--- config.mk ---
export PLATFORM = asap7
export DESIGN_NAME = sha256_msg_pad
export DESIGN_NICKNAME = d
export VERILOG_FILES = /design/src/rtl/sha256_pkg.sv /design/src/rtl/sha256_pad_fill.sv /design/src/rtl/sha256_msg_pad.sv
export SDC_FILE = /design/constraint.sdc
export NUM_CORES = 2
export LEC_CHECK = 0
export ABC_CLOCK_PERIOD_IN_PS = 8870
export BUFFER_PORTS_ARGS = -buffer_cell BUFx3_ASAP7_75t_R
export CAP_MARGIN = 0
export CORE_MARGIN = 1
export CORE_UTILIZATION = 63
export CORNER = WC
export CTS_BUF_LIST = BUFx8_ASAP7_75t_R BUFx16f_ASAP7_75t_R
export DETAILED_ROUTE_END_ITERATION = 6
export GPL_ROUTABILITY_DRIVEN = 0
export PLACE_DENSITY = 0.95
export RECOVER_POWER = 25
export REMOVE_ABC_BUFFERS = 1
export SLEW_MARGIN = 15
export SYNTH_ARGS = -nofsm -noshare
export SYNTH_HDL_FRONTEND = slang
export SYNTH_HIERARCHICAL = 1
export SYNTH_MINIMUM_KEEP_SIZE = 0
export SYNTH_SLANG_ARGS = --single-unit
export TNS_END_PERCENT = 10
--- constraint.sdc ---
# times in ps, capacitances in fF
create_clock -name axis_aclk -period 8870 [get_ports axis_aclk]
set_input_delay 443.5 -clock axis_aclk [delete_from_list [all_inputs] [get_ports axis_aclk]]
set_output_delay 443.5 -clock axis_aclk [all_outputs]
set_load 10 [all_outputs]
--- src/rtl/sha256_pkg.sv ---
// Shared types and constants for the SHA-256 message padder.
// Covers the FSM states, the kinds of trailing extra block, and the fill modes.
package sha256_pkg;

  localparam int S_DATA_W    = 256;
  localparam int M_DATA_W    = 512;
  localparam int S_KEEP_W    = S_DATA_W / 8;
  localparam int BLOCK_BYTES = 64;
  localparam int LEN_BYTES   = 8;
  localparam int CNT_W       = 61;
  localparam logic [7:0] PAD_BYTE = 8'h80;

  typedef enum logic [1:0] {
    ACC_LO    = 2'd0,
    ACC_HI    = 2'd1,
    PAD_EXTRA = 2'd2
  } pad_state_t;

  typedef enum logic {
    LEN_ONLY = 1'b0,
    MARK_LEN = 1'b1
  } extra_kind_t;

  typedef enum logic [1:0] {
    FILL_DATA     = 2'd0,
    FILL_MARK     = 2'd1,
    FILL_MARK_LEN = 2'd2,
    FILL_LEN      = 2'd3
  } fill_mode_t;

  // Byte count of a last beat: the run of ones in tkeep starting at bit 31.
  function automatic logic [5:0] keep_bytes(input logic [S_KEEP_W-1:0] keep);
    logic       run;
    logic [5:0] n;
    run = 1'b1;
    n   = '0;
    for (int i = S_KEEP_W - 1; i >= 0; i--) begin
      run = run & keep[i];
      n   = n + {5'd0, run};
    end
    return n;
  endfunction

endpackage

--- src/rtl/sha256_pad_fill.sv ---
// Builds one 512-bit block: the first b data bytes, an optional 0x80 marker at
// byte b, zero fill, and an optional 64-bit big-endian length in bytes 56-63.
module sha256_pad_fill
  import sha256_pkg::*;
(
  input  logic [M_DATA_W-1:0] data,
  input  logic [6:0]          b,
  input  logic [63:0]         len,
  input  fill_mode_t          mode,
  output logic [M_DATA_W-1:0] block
);

  logic mark;
  logic len_en;

  assign mark   = (mode == FILL_MARK) || (mode == FILL_MARK_LEN);
  assign len_en = (mode == FILL_MARK_LEN) || (mode == FILL_LEN);

  always_comb begin
    block = '0;
    for (int i = 0; i < BLOCK_BYTES; i++) begin
      if (i < int'(b))
        block[M_DATA_W-1-8*i -: 8] = data[M_DATA_W-1-8*i -: 8];
      else if ((i == int'(b)) && mark)
        block[M_DATA_W-1-8*i -: 8] = PAD_BYTE;
      if (len_en && (i >= BLOCK_BYTES - LEN_BYTES))
        block[M_DATA_W-1-8*i -: 8] = len[8*(BLOCK_BYTES-1-i) +: 8];
    end
  end

endmodule

--- src/rtl/sha256_msg_pad.sv ---
// SHA-256 message padder: packs 256-bit message beats into padded 512-bit
// blocks with the 0x80 marker and the 64-bit bit-length trailer.
module sha256_msg_pad
  import sha256_pkg::*;
#(
  parameter int S_AXIS_TDATA_WIDTH = S_DATA_W,
  parameter int M_AXIS_TDATA_WIDTH = M_DATA_W
) (
  input  logic                            axis_aclk,
  input  logic                            axis_areset,
  input  logic                            s_axis_tvalid,
  output logic                            s_axis_tready,
  input  logic [S_AXIS_TDATA_WIDTH-1:0]   s_axis_tdata,
  input  logic [S_AXIS_TDATA_WIDTH/8-1:0] s_axis_tkeep,
  input  logic                            s_axis_tlast,
  output logic                            m_axis_tvalid,
  input  logic                            m_axis_tready,
  output logic [M_AXIS_TDATA_WIDTH-1:0]   m_axis_tdata,
  output logic [M_AXIS_TDATA_WIDTH/8-1:0] m_axis_tkeep,
  output logic                            m_axis_tlast
);

  pad_state_t    state, state_next;
  extra_kind_t   kind, kind_next;
  logic [CNT_W-1:0]    cnt, cnt_sum;
  logic [S_DATA_W-1:0] lo;

  logic          out_free, accept;
  logic [5:0]    beat_n;
  logic [M_DATA_W-1:0] fill_data, fill_block;
  logic [6:0]    fill_b;
  logic [63:0]   fill_len;
  fill_mode_t    fill_mode;
  logic          load, load_last, store_lo;

  assign out_free      = !m_axis_tvalid || m_axis_tready;
  assign s_axis_tready = ((state == ACC_LO) || (state == ACC_HI)) && out_free;
  assign accept        = s_axis_tvalid && s_axis_tready;
  assign m_axis_tkeep  = '1;

  // Only a last beat can be short; earlier beats always carry 32 bytes.
  assign beat_n   = s_axis_tlast ? keep_bytes(s_axis_tkeep) : 6'd32;
  assign cnt_sum  = cnt + CNT_W'(beat_n);
  assign fill_len = (state == PAD_EXTRA) ? {cnt, 3'b000} : {cnt_sum, 3'b000};

  sha256_pad_fill u_fill (
    .data  (fill_data),
    .b     (fill_b),
    .len   (fill_len),
    .mode  (fill_mode),
    .block (fill_block)
  );

  always_comb begin
    state_next = state;
    kind_next  = kind;
    fill_data  = '0;
    fill_b     = 7'd0;
    fill_mode  = FILL_DATA;
    load       = 1'b0;
    load_last  = 1'b0;
    store_lo   = 1'b0;
    case (state)
      ACC_LO: begin
        fill_data = {s_axis_tdata, {S_DATA_W{1'b0}}};
        fill_b    = {1'b0, beat_n};
        fill_mode = FILL_MARK_LEN;
        if (accept) begin
          if (!s_axis_tlast) begin
            store_lo   = 1'b1;
            state_next = ACC_HI;
          end else begin
            load      = 1'b1;
            load_last = 1'b1;
          end
        end
      end
      ACC_HI: begin
        fill_data = {lo, s_axis_tdata};
        fill_b    = 7'd32 + {1'b0, beat_n};
        if (!s_axis_tlast || (fill_b == 7'd64))
          fill_mode = FILL_DATA;
        else if (fill_b <= 7'd55)
          fill_mode = FILL_MARK_LEN;
        else
          fill_mode = FILL_MARK;
        if (accept) begin
          load       = 1'b1;
          state_next = ACC_LO;
          if (s_axis_tlast) begin
            if (fill_b <= 7'd55) begin
              load_last = 1'b1;
            end else begin
              // No room for the length: it goes in a trailing block.
              state_next = PAD_EXTRA;
              kind_next  = (fill_b == 7'd64) ? MARK_LEN : LEN_ONLY;
            end
          end
        end
      end
      PAD_EXTRA: begin
        fill_mode = (kind == MARK_LEN) ? FILL_MARK_LEN : FILL_LEN;
        if (out_free) begin
          load       = 1'b1;
          load_last  = 1'b1;
          state_next = ACC_LO;
        end
      end
      default: state_next = ACC_LO;
    endcase
  end

  always_ff @(posedge axis_aclk or posedge axis_areset) begin
    if (axis_areset) begin
      state <= ACC_LO;
      kind  <= LEN_ONLY;
      cnt   <= '0;
      lo    <= '0;
    end else begin
      state <= state_next;
      kind  <= kind_next;
      if (store_lo)
        lo <= s_axis_tdata;
      if (load_last)
        cnt <= '0;
      else if (accept)
        cnt <= cnt_sum;
    end
  end

  always_ff @(posedge axis_aclk or posedge axis_areset) begin
    if (axis_areset) begin
      m_axis_tvalid <= 1'b0;
      m_axis_tlast  <= 1'b0;
      m_axis_tdata  <= '0;
    end else if (load) begin
      m_axis_tvalid <= 1'b1;
      m_axis_tlast  <= load_last;
      m_axis_tdata  <= fill_block;
    end else if (m_axis_tready) begin
      m_axis_tvalid <= 1'b0;
    end
  end

endmodule

--- asap7_excerpts/config.mk ---
# Some lines of asap7/config.mk
# A value set with ?= is a default, which the design's own settings replace.
export DONT_USE_CELLS          = *x1p*_ASAP7* *xp*_ASAP7*
export DONT_USE_CELLS          += SDF* ICG*
export IO_PLACER_H             ?= M4
export IO_PLACER_V             ?= M5
export MIN_ROUTING_LAYER       ?= M2
export MIN_CLK_ROUTING_LAYER   ?= M4
export MAX_ROUTING_LAYER       ?= M7
--- asap7_excerpts/tech.lef ---
# Some lines of asap7/lef/asap7_tech_1x_201209.lef
LAYER M2
  TYPE ROUTING ;
  DIRECTION HORIZONTAL ;
  WIDTH 0.018 ;
  PITCH 0.045 0.036 ;
END M2
LAYER M3
  TYPE ROUTING ;
  DIRECTION VERTICAL ;
  PITCH 0.036 ;
  WIDTH 0.018 ;
END M3
LAYER M4
  TYPE ROUTING ;
  DIRECTION HORIZONTAL ;
  PITCH 0.048 ;
  WIDTH 0.024 ;
END M4
LAYER M5
  TYPE ROUTING ;
  DIRECTION VERTICAL ;
  PITCH 0.048 ;
  WIDTH 0.024 ;
END M5
LAYER M6
  TYPE ROUTING ;
  DIRECTION HORIZONTAL ;
  PITCH 0.064 ;
  WIDTH 0.032 ;
END M6
LAYER M7
  TYPE ROUTING ;
  DIRECTION VERTICAL ;
  PITCH 0.064 ;
  WIDTH 0.032 ;
  TYPE ROUTING ;
  DIRECTION VERTICAL ;
END M7
# Some lines of asap7/lef/asap7sc7p5t_28_R_1x_220121a.lef
SITE asap7sc7p5t
  CLASS CORE ;
  SIZE 0.054 BY 0.270 ;
END asap7sc7p5t
--- asap7_excerpts/setRC.tcl ---
# Some lines of asap7/setRC.tcl
# Resistance in kohm and capacitance in fF, per um of wire. Final timing uses extracted values instead.
set_layer_rc -layer M2 -resistance 4.62311E-02 -capacitance 1.84542E-01
set_layer_rc -layer M3 -resistance 3.63251E-02 -capacitance 1.53955E-01
set_layer_rc -layer M4 -resistance 2.03083E-02 -capacitance 1.89434E-01
set_layer_rc -layer M5 -resistance 1.93005E-02 -capacitance 1.71593E-01
set_layer_rc -layer M6 -resistance 1.18619E-02 -capacitance 1.76146E-01
set_layer_rc -layer M7 -resistance 1.25311E-02 -capacitance 1.47030E-01
set_wire_rc -signal -resistance 3.23151E-02 -capacitance 1.73323E-01
set_wire_rc -clock -resistance 5.13971E-02 -capacitance 1.44549E-01
--- asap7_excerpts/cells.lib ---
/* Parts of the Liberty data used for synthesis and timing (excerpt, values as in the source).
   Cells: for some kinds of gate, the type with the most total area after synthesis. Some cells of
   the worst setup path after synthesis are included. Some of that path's arcs have their delay
   table, with only the index points near the path's slews and loads. Where several tables fit an
   arc's edges, the slowest sets its delay; tables that set no delay on this path are left out.
   Units and nominal conditions, the same in each file, are given once. Other cells, attributes and
   tables are omitted. */
/* asap7/lib/NLDM/asap7sc7p5t_AO_RVT_SS_nldm_211120.lib.gz */
library (asap7sc7p5t_AO_RVT_SS_nldm_211120) {
  delay_model : table_lookup;
  capacitive_load_unit (1,ff);
  leakage_power_unit : "1pW";
  time_unit : "1ps";
  voltage_unit : "1V";
  input_threshold_pct_fall : 50;
  input_threshold_pct_rise : 50;
  nom_temperature : 100;
  nom_voltage : 0.63;
  output_threshold_pct_fall : 50;
  output_threshold_pct_rise : 50;
  slew_lower_threshold_pct_fall : 10;
  slew_lower_threshold_pct_rise : 10;
  slew_upper_threshold_pct_fall : 90;
  slew_upper_threshold_pct_rise : 90;
  operating_conditions (PVT_0P63V_100C) {
    process : 1;
    temperature : 100;
    voltage : 0.63;
  }
  lu_table_template (delay_template_7x7_x1) {
    variable_1 : input_net_transition;
    variable_2 : total_output_net_capacitance;
  }
  cell (AO22x1_ASAP7_75t_R) {
    area : 0.13122;
    pin (Y) {
      direction : output;
      function : "(A1 * A2) + (B1 * B2)";
      timing () {
        related_pin : "A2";
        timing_sense : positive_unate;
        timing_type : combinational;
        when : "(A1 * !B1 * B2)";
        cell_rise (delay_template_7x7_x1) {
          index_1 ("10, 20");
          index_2 ("0.72, 1.44");
          values ( \
            "32.487, 38.2541", \
            "35.8307, 41.5199" \
          );
        }
      }
    }
    pin (A1) {
      direction : input;
      capacitance : 0.347415;
    }
    pin (A2) {
      direction : input;
      capacitance : 0.380679;
    }
    pin (B1) {
      direction : input;
      capacitance : 0.36981;
    }
    pin (B2) {
      direction : input;
      capacitance : 0.395381;
    }
  }
}
/* asap7/lib/NLDM/asap7sc7p5t_INVBUF_RVT_SS_nldm_220122.lib.gz */
library (asap7sc7p5t_INVBUF_RVT_SS_nldm_211120) {
  cell (BUFx2_ASAP7_75t_R) {
    area : 0.0729;
    leakage_power () {
      value : 1885.9;
    }
    pin (Y) {
      direction : output;
      function : "A";
    }
    pin (A) {
      direction : input;
      capacitance : 0.5065;
    }
  }
}
/* asap7/lib/NLDM/asap7sc7p5t_OA_RVT_SS_nldm_211120.lib.gz */
library (asap7sc7p5t_OA_RVT_SS_nldm_211120) {
  lu_table_template (delay_template_7x7_x1) {
    variable_1 : input_net_transition;
    variable_2 : total_output_net_capacitance;
  }
  cell (OA21x2_ASAP7_75t_R) {
    area : 0.10206;
    leakage_power () {
      value : 2495.68;
    }
    pin (Y) {
      direction : output;
      function : "(A1 * B) + (A2 * B)";
    }
    pin (A1) {
      direction : input;
      capacitance : 0.513005;
    }
    pin (A2) {
      direction : input;
      capacitance : 0.542924;
    }
    pin (B) {
      direction : input;
      capacitance : 0.531608;
    }
  }
  cell (OAI21x1_ASAP7_75t_R) {
    area : 0.11664;
    pin (Y) {
      direction : output;
      function : "(!A1 * !A2) + (!B)";
      timing () {
        related_pin : "A2";
        timing_sense : negative_unate;
        timing_type : combinational;
        cell_rise (delay_template_7x7_x1) {
          index_1 ("20, 40, 80");
          index_2 ("0.72, 1.44, 2.88");
          values ( \
            "18.913, 23.5581, 32.7193", \
            "23.016, 28.2691, 37.8724", \
            "28.5238, 35.1494, 46.5346" \
          );
        }
      }
    }
    pin (A1) {
      direction : input;
      capacitance : 1.02824;
    }
    pin (A2) {
      direction : input;
      capacitance : 0.874367;
    }
    pin (B) {
      direction : input;
      capacitance : 1.16756;
    }
  }
}
/* asap7/lib/NLDM/asap7sc7p5t_SEQ_RVT_SS_nldm_220123.lib */
library (asap7sc7p5t_SEQ_RVT_SS_nldm_220123) {
  cell (DFFASRHQNx1_ASAP7_75t_R) {
    area : 0.37908;
    leakage_power () {
      value : 4004.39;
    }
    pin (QN) {
      direction : output;
      function : "IQN";
    }
    pin (CLK) {
      direction : input;
      capacitance : 0.433982;
    }
    pin (D) {
      direction : input;
      capacitance : 0.527811;
    }
    pin (RESETN) {
      direction : input;
      capacitance : 0.704025;
    }
    pin (SETN) {
      direction : input;
      capacitance : 1.02641;
    }
    ff (IQN,IQNN) {
      clear : "!SETN";
      clocked_on : "CLK";
      next_state : "!D";
      preset : "!RESETN";
    }
  }
}
/* asap7/lib/NLDM/asap7sc7p5t_SIMPLE_RVT_SS_nldm_211120.lib.gz */
library (asap7sc7p5t_SIMPLE_RVT_SS_nldm_211120) {
  lu_table_template (delay_template_7x7_x1) {
    variable_1 : input_net_transition;
    variable_2 : total_output_net_capacitance;
  }
  cell (AND2x2_ASAP7_75t_R) {
    area : 0.08748;
    leakage_power () {
      value : 2258.46;
    }
    pin (Y) {
      direction : output;
      function : "(A * B)";
    }
    pin (A) {
      direction : input;
      capacitance : 0.447496;
    }
    pin (B) {
      direction : input;
      capacitance : 0.490388;
    }
  }
  cell (AND3x1_ASAP7_75t_R) {
    area : 0.08748;
    pin (Y) {
      direction : output;
      function : "(A * B * C)";
      timing () {
        related_pin : "C";
        timing_sense : positive_unate;
        timing_type : combinational;
        cell_rise (delay_template_7x7_x1) {
          index_1 ("20, 40, 80");
          index_2 ("1.44, 2.88, 5.76");
          values ( \
            "43.3285, 53.571, 72.5493", \
            "47.1267, 57.3482, 76.3289", \
            "53.3992, 63.8947, 83.0765" \
          );
        }
      }
    }
    pin (A) {
      direction : input;
      capacitance : 0.548668;
    }
    pin (B) {
      direction : input;
      capacitance : 0.511133;
    }
    pin (C) {
      direction : input;
      capacitance : 0.510343;
    }
  }
  cell (FAx1_ASAP7_75t_R) {
    area : 0.20412;
    pin (CON) {
      direction : output;
      function : "(!A * !B) + (!A * !CI) + (!B * !CI)";
    }
    pin (SN) {
      direction : output;
      function : "(A * B * !CI) + (A * !B * CI) + (!A * B * CI) + (!A * !B * !CI)";
      timing () {
        related_pin : "B";
        timing_sense : non_unate;
        timing_type : combinational;
        cell_fall (delay_template_7x7_x1) {
          index_1 ("20, 40, 80");
          index_2 ("0.72, 1.44");
          values ( \
            "60.97, 83.3713", \
            "66.6418, 88.9363", \
            "78.6443, 101.412" \
          );
        }
      }
    }
    pin (A) {
      direction : input;
      capacitance : 1.68142;
    }
    pin (B) {
      direction : input;
      capacitance : 1.83977;
    }
    pin (CI) {
      direction : input;
      capacitance : 1.3961;
    }
  }
  cell (NAND2x1_ASAP7_75t_R) {
    area : 0.08748;
    leakage_power () {
      value : 1019.9;
    }
    pin (Y) {
      direction : output;
      function : "(!A) + (!B)";
    }
    pin (A) {
      direction : input;
      capacitance : 0.924899;
    }
    pin (B) {
      direction : input;
      capacitance : 0.924444;
    }
  }
  cell (OR4x1_ASAP7_75t_R) {
    area : 0.10206;
    pin (Y) {
      direction : output;
      function : "(A) + (B) + (C) + (D)";
      timing () {
        related_pin : "B";
        timing_sense : positive_unate;
        timing_type : combinational;
        cell_fall (delay_template_7x7_x1) {
          index_1 ("10, 20, 40");
          index_2 ("0.72, 1.44, 2.88, 5.76");
          values ( \
            "54.46, 60.7786, 70.8689, 87.5914", \
            "56.2461, 62.5703, 72.6589, 89.3761", \
            "60.2463, 66.5584, 76.6712, 93.4106" \
          );
        }
      }
    }
    pin (A) {
      direction : input;
      capacitance : 0.553988;
    }
    pin (B) {
      direction : input;
      capacitance : 0.50988;
    }
    pin (C) {
      direction : input;
      capacitance : 0.505853;
    }
    pin (D) {
      direction : input;
      capacitance : 0.524946;
    }
  }
  cell (XNOR2x2_ASAP7_75t_R) {
    area : 0.16038;
    pin (Y) {
      direction : output;
      function : "(A * B) + (!A * !B)";
      timing () {
        related_pin : "B";
        timing_sense : negative_unate;
        timing_type : combinational;
        when : "!A";
        cell_rise (delay_template_7x7_x1) {
          index_1 ("10, 20, 40");
          index_2 ("1.44, 2.88");
          values ( \
            "43.8185, 49.056", \
            "46.7809, 52.0103", \
            "52.4053, 57.6436" \
          );
        }
      }
    }
    pin (A) {
      direction : input;
      capacitance : 0.902191;
    }
    pin (B) {
      direction : input;
      capacitance : 0.858791;
    }
  }
}
# == Cells and area after synthesis, for the excerpt's cell types ==
# synth_cell_usage
cell_type,count,area_um2
DFFASRHQNx1,834,316.153
NAND2x1,1064,93.079
OA21x2,812,82.873
BUFx2,698,50.884
AND2x2,448,39.191
AND3x1,327,28.606
AO22x1,62,8.136
XNOR2x2,49,7.859
OAI21x1,41,4.782
OR4x1,33,3.368
FAx1,7,1.429
other types (41),1386,113.432
total,5761,749.791

# == Worst setup path after synthesis, arc by arc ==
# Ideal clock, no wire load.
# synth_path_start
path_kind,input port to flip-flop
port_arrival_ps,443.5
# synth_arcs
cell_type,pins,edge_in_out,input_transition_ps,load_cap_fF,cell_delay_ps
AND5x1,E -> Y,rise -> rise,0.0,2.69,70.2
AND3x1,C -> Y,rise -> rise,52.5,3.62,64.3
AND5x1,C -> Y,rise -> rise,60.0,1.57,73.0
AND3x1,C -> Y,rise -> rise,37.5,2.15,51.7
INVx1,A -> Y,rise -> fall,39.6,0.44,15.7
AND2x2,A -> Y,fall -> fall,15.4,0.77,31.1
XNOR2x2,B -> Y,fall -> rise,12.3,1.84,46.0
FAx1,B -> SN,rise -> fall,22.4,0.58,57.2
INVx1,A -> Y,fall -> rise,36.5,1.39,25.2
FAx1,CI -> SN,rise -> fall,29.9,3.30,141.7
INVx1,A -> Y,fall -> rise,106.9,0.90,32.2
XNOR2x2,A -> Y,rise -> fall,40.3,0.49,58.5
(+4 left out),-,-,-,-,-
NAND2x1,B -> Y,rise -> fall,31.8,1.84,22.5
FAx1,B -> CON,fall -> rise,26.2,3.27,70.5
FAx1,CI -> CON,rise -> fall,124.9,3.26,81.1
OA31x2,A2 -> Y,fall -> fall,98.6,2.06,55.5
OA21x2,A1 -> Y,fall -> fall,24.6,1.71,42.0
BUFx6f,A -> Y,fall -> fall,19.2,5.12,31.2
BUFx3,A -> Y,fall -> fall,16.0,6.00,38.1
OR4x1,B -> Y,fall -> fall,27.2,2.74,73.1
OAI21x1,A2 -> Y,fall -> rise,43.7,0.49,21.8
AND2x2,B -> Y,rise -> rise,28.7,0.38,31.4
AO22x1,A2 -> Y,rise -> rise,12.0,0.51,31.5
OA21x2,A1 -> Y,rise -> rise,17.3,0.53,30.6
# synth_capture
arrival_ps,1758.6
t_required_ps,8835.9
setup_slack_ps,7077.3

==> results.toml <==
[synthesis]
yosys.area_share.simple_pct = 25.3
synthesis.area_um2 = 750
syn_avg_cell_area_um2 = 0.130
synth_warnings = 33
synth_fa_ha_area_share_pct = 0.208
ys_seq_elements = 834
yosys_most_used_dff = "DFFASRHQNx1"
syn_inst = 5761
synth.distinct_cells = 52
synth_comb_area_leader = "simple AND/OR/NAND/NOR gates"
async_flop_share_pct = 100
synth_xor_area_share_pct = 1.40
synth_compound_area_share_pct = 20.0
yosysSeqAreaShare_pct = 42.2

[clocking]
insertion_delay_ps = 153
cts.sinks = 834
cts.path.max_buffers = 3
clk_pin_slew_ps = 25
cts_post_setup_buffers_inserted = 0
cts_tree = "done"
root_buffer = "BUFx8"
cts-htree-levels = 2
cts_made_buffers = 47
cts_resized = 0
cts_hold_buf = 0

[routing]
vias = 56700
drt_wl_total_um = 19400
final_antenna_net_count = 0
drc = 0
via_per_inst = 7.87
drt_iter0_drc = 1832
drt-pass1-iter-count = 5
routedWlPerCell_um = 2.70

[worst_setup_path]
path_common_cell = "FAx1"
arrival_ps = 1957
crit_fanout = 38
crit_required_ps = 8981
critical_path_class = "input pin to flop"
endpoint_kind = "flop"
crit_path_start_kind = "input pin"
cp_slowest_stage_delay_ps = 154
slowest_stage = "FAx1"

[timing]
rsz0062_at_grt = "no"
slew_violations = 671
tightestPinTransition_ps = 731
skew_ps = 19.2
slew_headroom_pct = -128
setup_viol = 0
hold_violations = 0
fmax_mhz = 542
finalCritPeriodShare_pct = 20.8
fin_crit_ps = 1846
whs_ps = 83.1

[worst_hold_path]
min-delay-path-class = "flop to flop"

[final_layout]
num-fill-cells = 5287
layout.nets = 7146
post-route-util_pct = 71.2
mostFrequentLayoutCells = "NAND2x1 (1064), TIEHIx1 (898), DFFASRHQNx1 (834), BUFx3 (817), OA21x2 (812)"
instances_no_fill = 7200
drive_gt1_share_pct = 38.2
final_common_cell = "NAND2x1"
area_growth_pct = 12.2
diodes = 0

[place]
portBuffers = 807
placed_cells = 7106
hpwl_um = 14100

[grt]
grt_pass1_vias = 49500
grt_pass1_wl_um = 28600
overflow = 0
grt_start_max_net_pins = 123
globalRouteTotalUtil_pct = 16.8

[die]
fp.dieW_um = 36.5
core.rowCount = 127
fp.dieH_um = 36.5
die_area_mm2 = 0.00133
num_io_pins = 872
fp.coreArea_mm2 = 0.00118
start_util_pct = 63.5

[power_and_ir_drop]
power_frac_seq_pct = 34.3
swShare_pct = 42.7
p_comb_share_pct = 50.1
ir_drop_uv = 211
finalPower_uw = 402
powerDensity_mw_per_mm2 = 479
p_leak_uw = 8.21
clock_power_share_pct = 15.6
switchingPower_uw = 172
p_int_uw = 223

[run_status]
violations = "capacitance limit, slew limit"
status = "finished, violations left"

[run]
drv_cap = 1
-- state kept, by name (all words and copies together) (netlist names) --
| register | count |
|---|---|
| m_axis_tvalid | 1 |
| lo | 256 |
| m_axis_tlast | 1 |
| state | 2 |
| cnt | 61 |
| m_axis_tdata | 512 |
| kind | 1 |
-- cells by family (layout without fill, tap and decap cells) --
kind of cell / count (synthesis) / count (layout)
compound gates: 1384 / 1384
fa+ha+maj: 8 / 8
simple gates: 2131 / 2131
buf+inv: 1337 / 1559
xor+xnor: 65 / 65
flops: 834 / 834
other cells: 2 / 901
-- through the flow --
step           setup TNS, ps  area (um^2)  setup slack [ps]
2_1_floorplan        -138205          734              -270
3_3_place_gp               0          820              6904
3_5_place_dp               0          820              6894
4_1_cts                    0          839              7047
5_1_grt                    0          841              6994
6_report                   0          841              7024
-- worst max-delay path: cells and delay by family --
family                     cells  cell delay [ps]
AOI/OAI and AO/OA              4              279
xor gates and xnor gates       3              151
adders and majority gates      5              421
buffers and inverters          5              144
and+or+nand+nor                9              513
-- power groups by stage --
| stage | registers [uW] | clock network, uW | logic (uW) |
|---|---|---|---|
| finish | 138 | 62.7 | 202 |
| global route | 139 | 65.0 | 207 |
| CTS | 137 | 62.3 | 201 |
| detailed placement | 139 | 0 | 200 |
| global placement | 138 | 0 | 198 |
| floorplan | 141 | 0 | 243 |
-- synthesized netlist by cell type, types with 3 or more instances --
master,instances,share of area [%]
NAND3x1,10,0.21
INVx1,592,3.5
AO32x1,34,0.53
AOI21x1,18,0.28
OA21x2,812,11
XNOR2x2,49,1.0
AND4x1,33,0.45
AND5x1,12,0.19
AND2x2,448,5.2
OAI22x1,7,0.14
AND3x1,327,3.8
AOI211x1,8,0.19
OR5x1,6,0.093
XOR2x2,9,0.19
AO21x1,93,1.1
OA211x2,268,4.2
AO31x2,5,0.16
AO21x2,8,0.11
OAI21x1,41,0.64
NOR3x1,5,0.11
XNOR2x1,7,0.16
AO22x1,62,1.1
OR2x2,38,0.44
BUFx3,34,0.40
AO211x2,3,0.093
AO221x1,10,0.19
AO22x2,8,0.16
NOR2x1,46,0.54
OR3x1,97,1.1
DFFASRHQNx1,834,42
NAND2x1,1064,12
FAx1,7,0.19
OR4x1,33,0.45
BUFx6f,10,0.19
AND4x2,4,0.062
BUFx2,698,6.8
-- cell type report --
cell class | count | area [um^2] | area share [%]
timing repair buffer | 880 | 79.6 | 9.47
clock buffer | 56 | 16.1 | 1.91
sequential | 834 | 316 | 37.6
tie | 901 | 39.4 | 4.69
inverter | 594 | 26.1 | 3.10
tap | 318 | 9.27 | 1.10
clock inverter | 29 | 2.32 | 0.276
multi-input combinational | 3588 | 352 | 41.9
-- path summary, 6_finish.rpt --
kind,slack [ps],start,cells after the start,endpoint
min reg2reg,83,cnt[2],1,cnt[2]
min in group asynchronous,489,axis_areset,2,m_axis_tdata[421]
max reg2reg,7801,state[0],8,m_axis_tdata[468]
max in group asynchronous,7432,axis_areset,5,lo[249]
min,83,cnt[2],1,cnt[2]
max,7024,s_axis_tkeep[19],26,m_axis_tdata[24]
-- per-layer routing --
layer / GRT usage (%) / wire length (um)
M7: 0 / 1
M6: 0 / 31
M5: 5.04 / 1020
M4: 6.54 / 3390
M3: 34.3 / 9570
M2: 36.9 / 5400
Power figures use the tool's default switching activity.
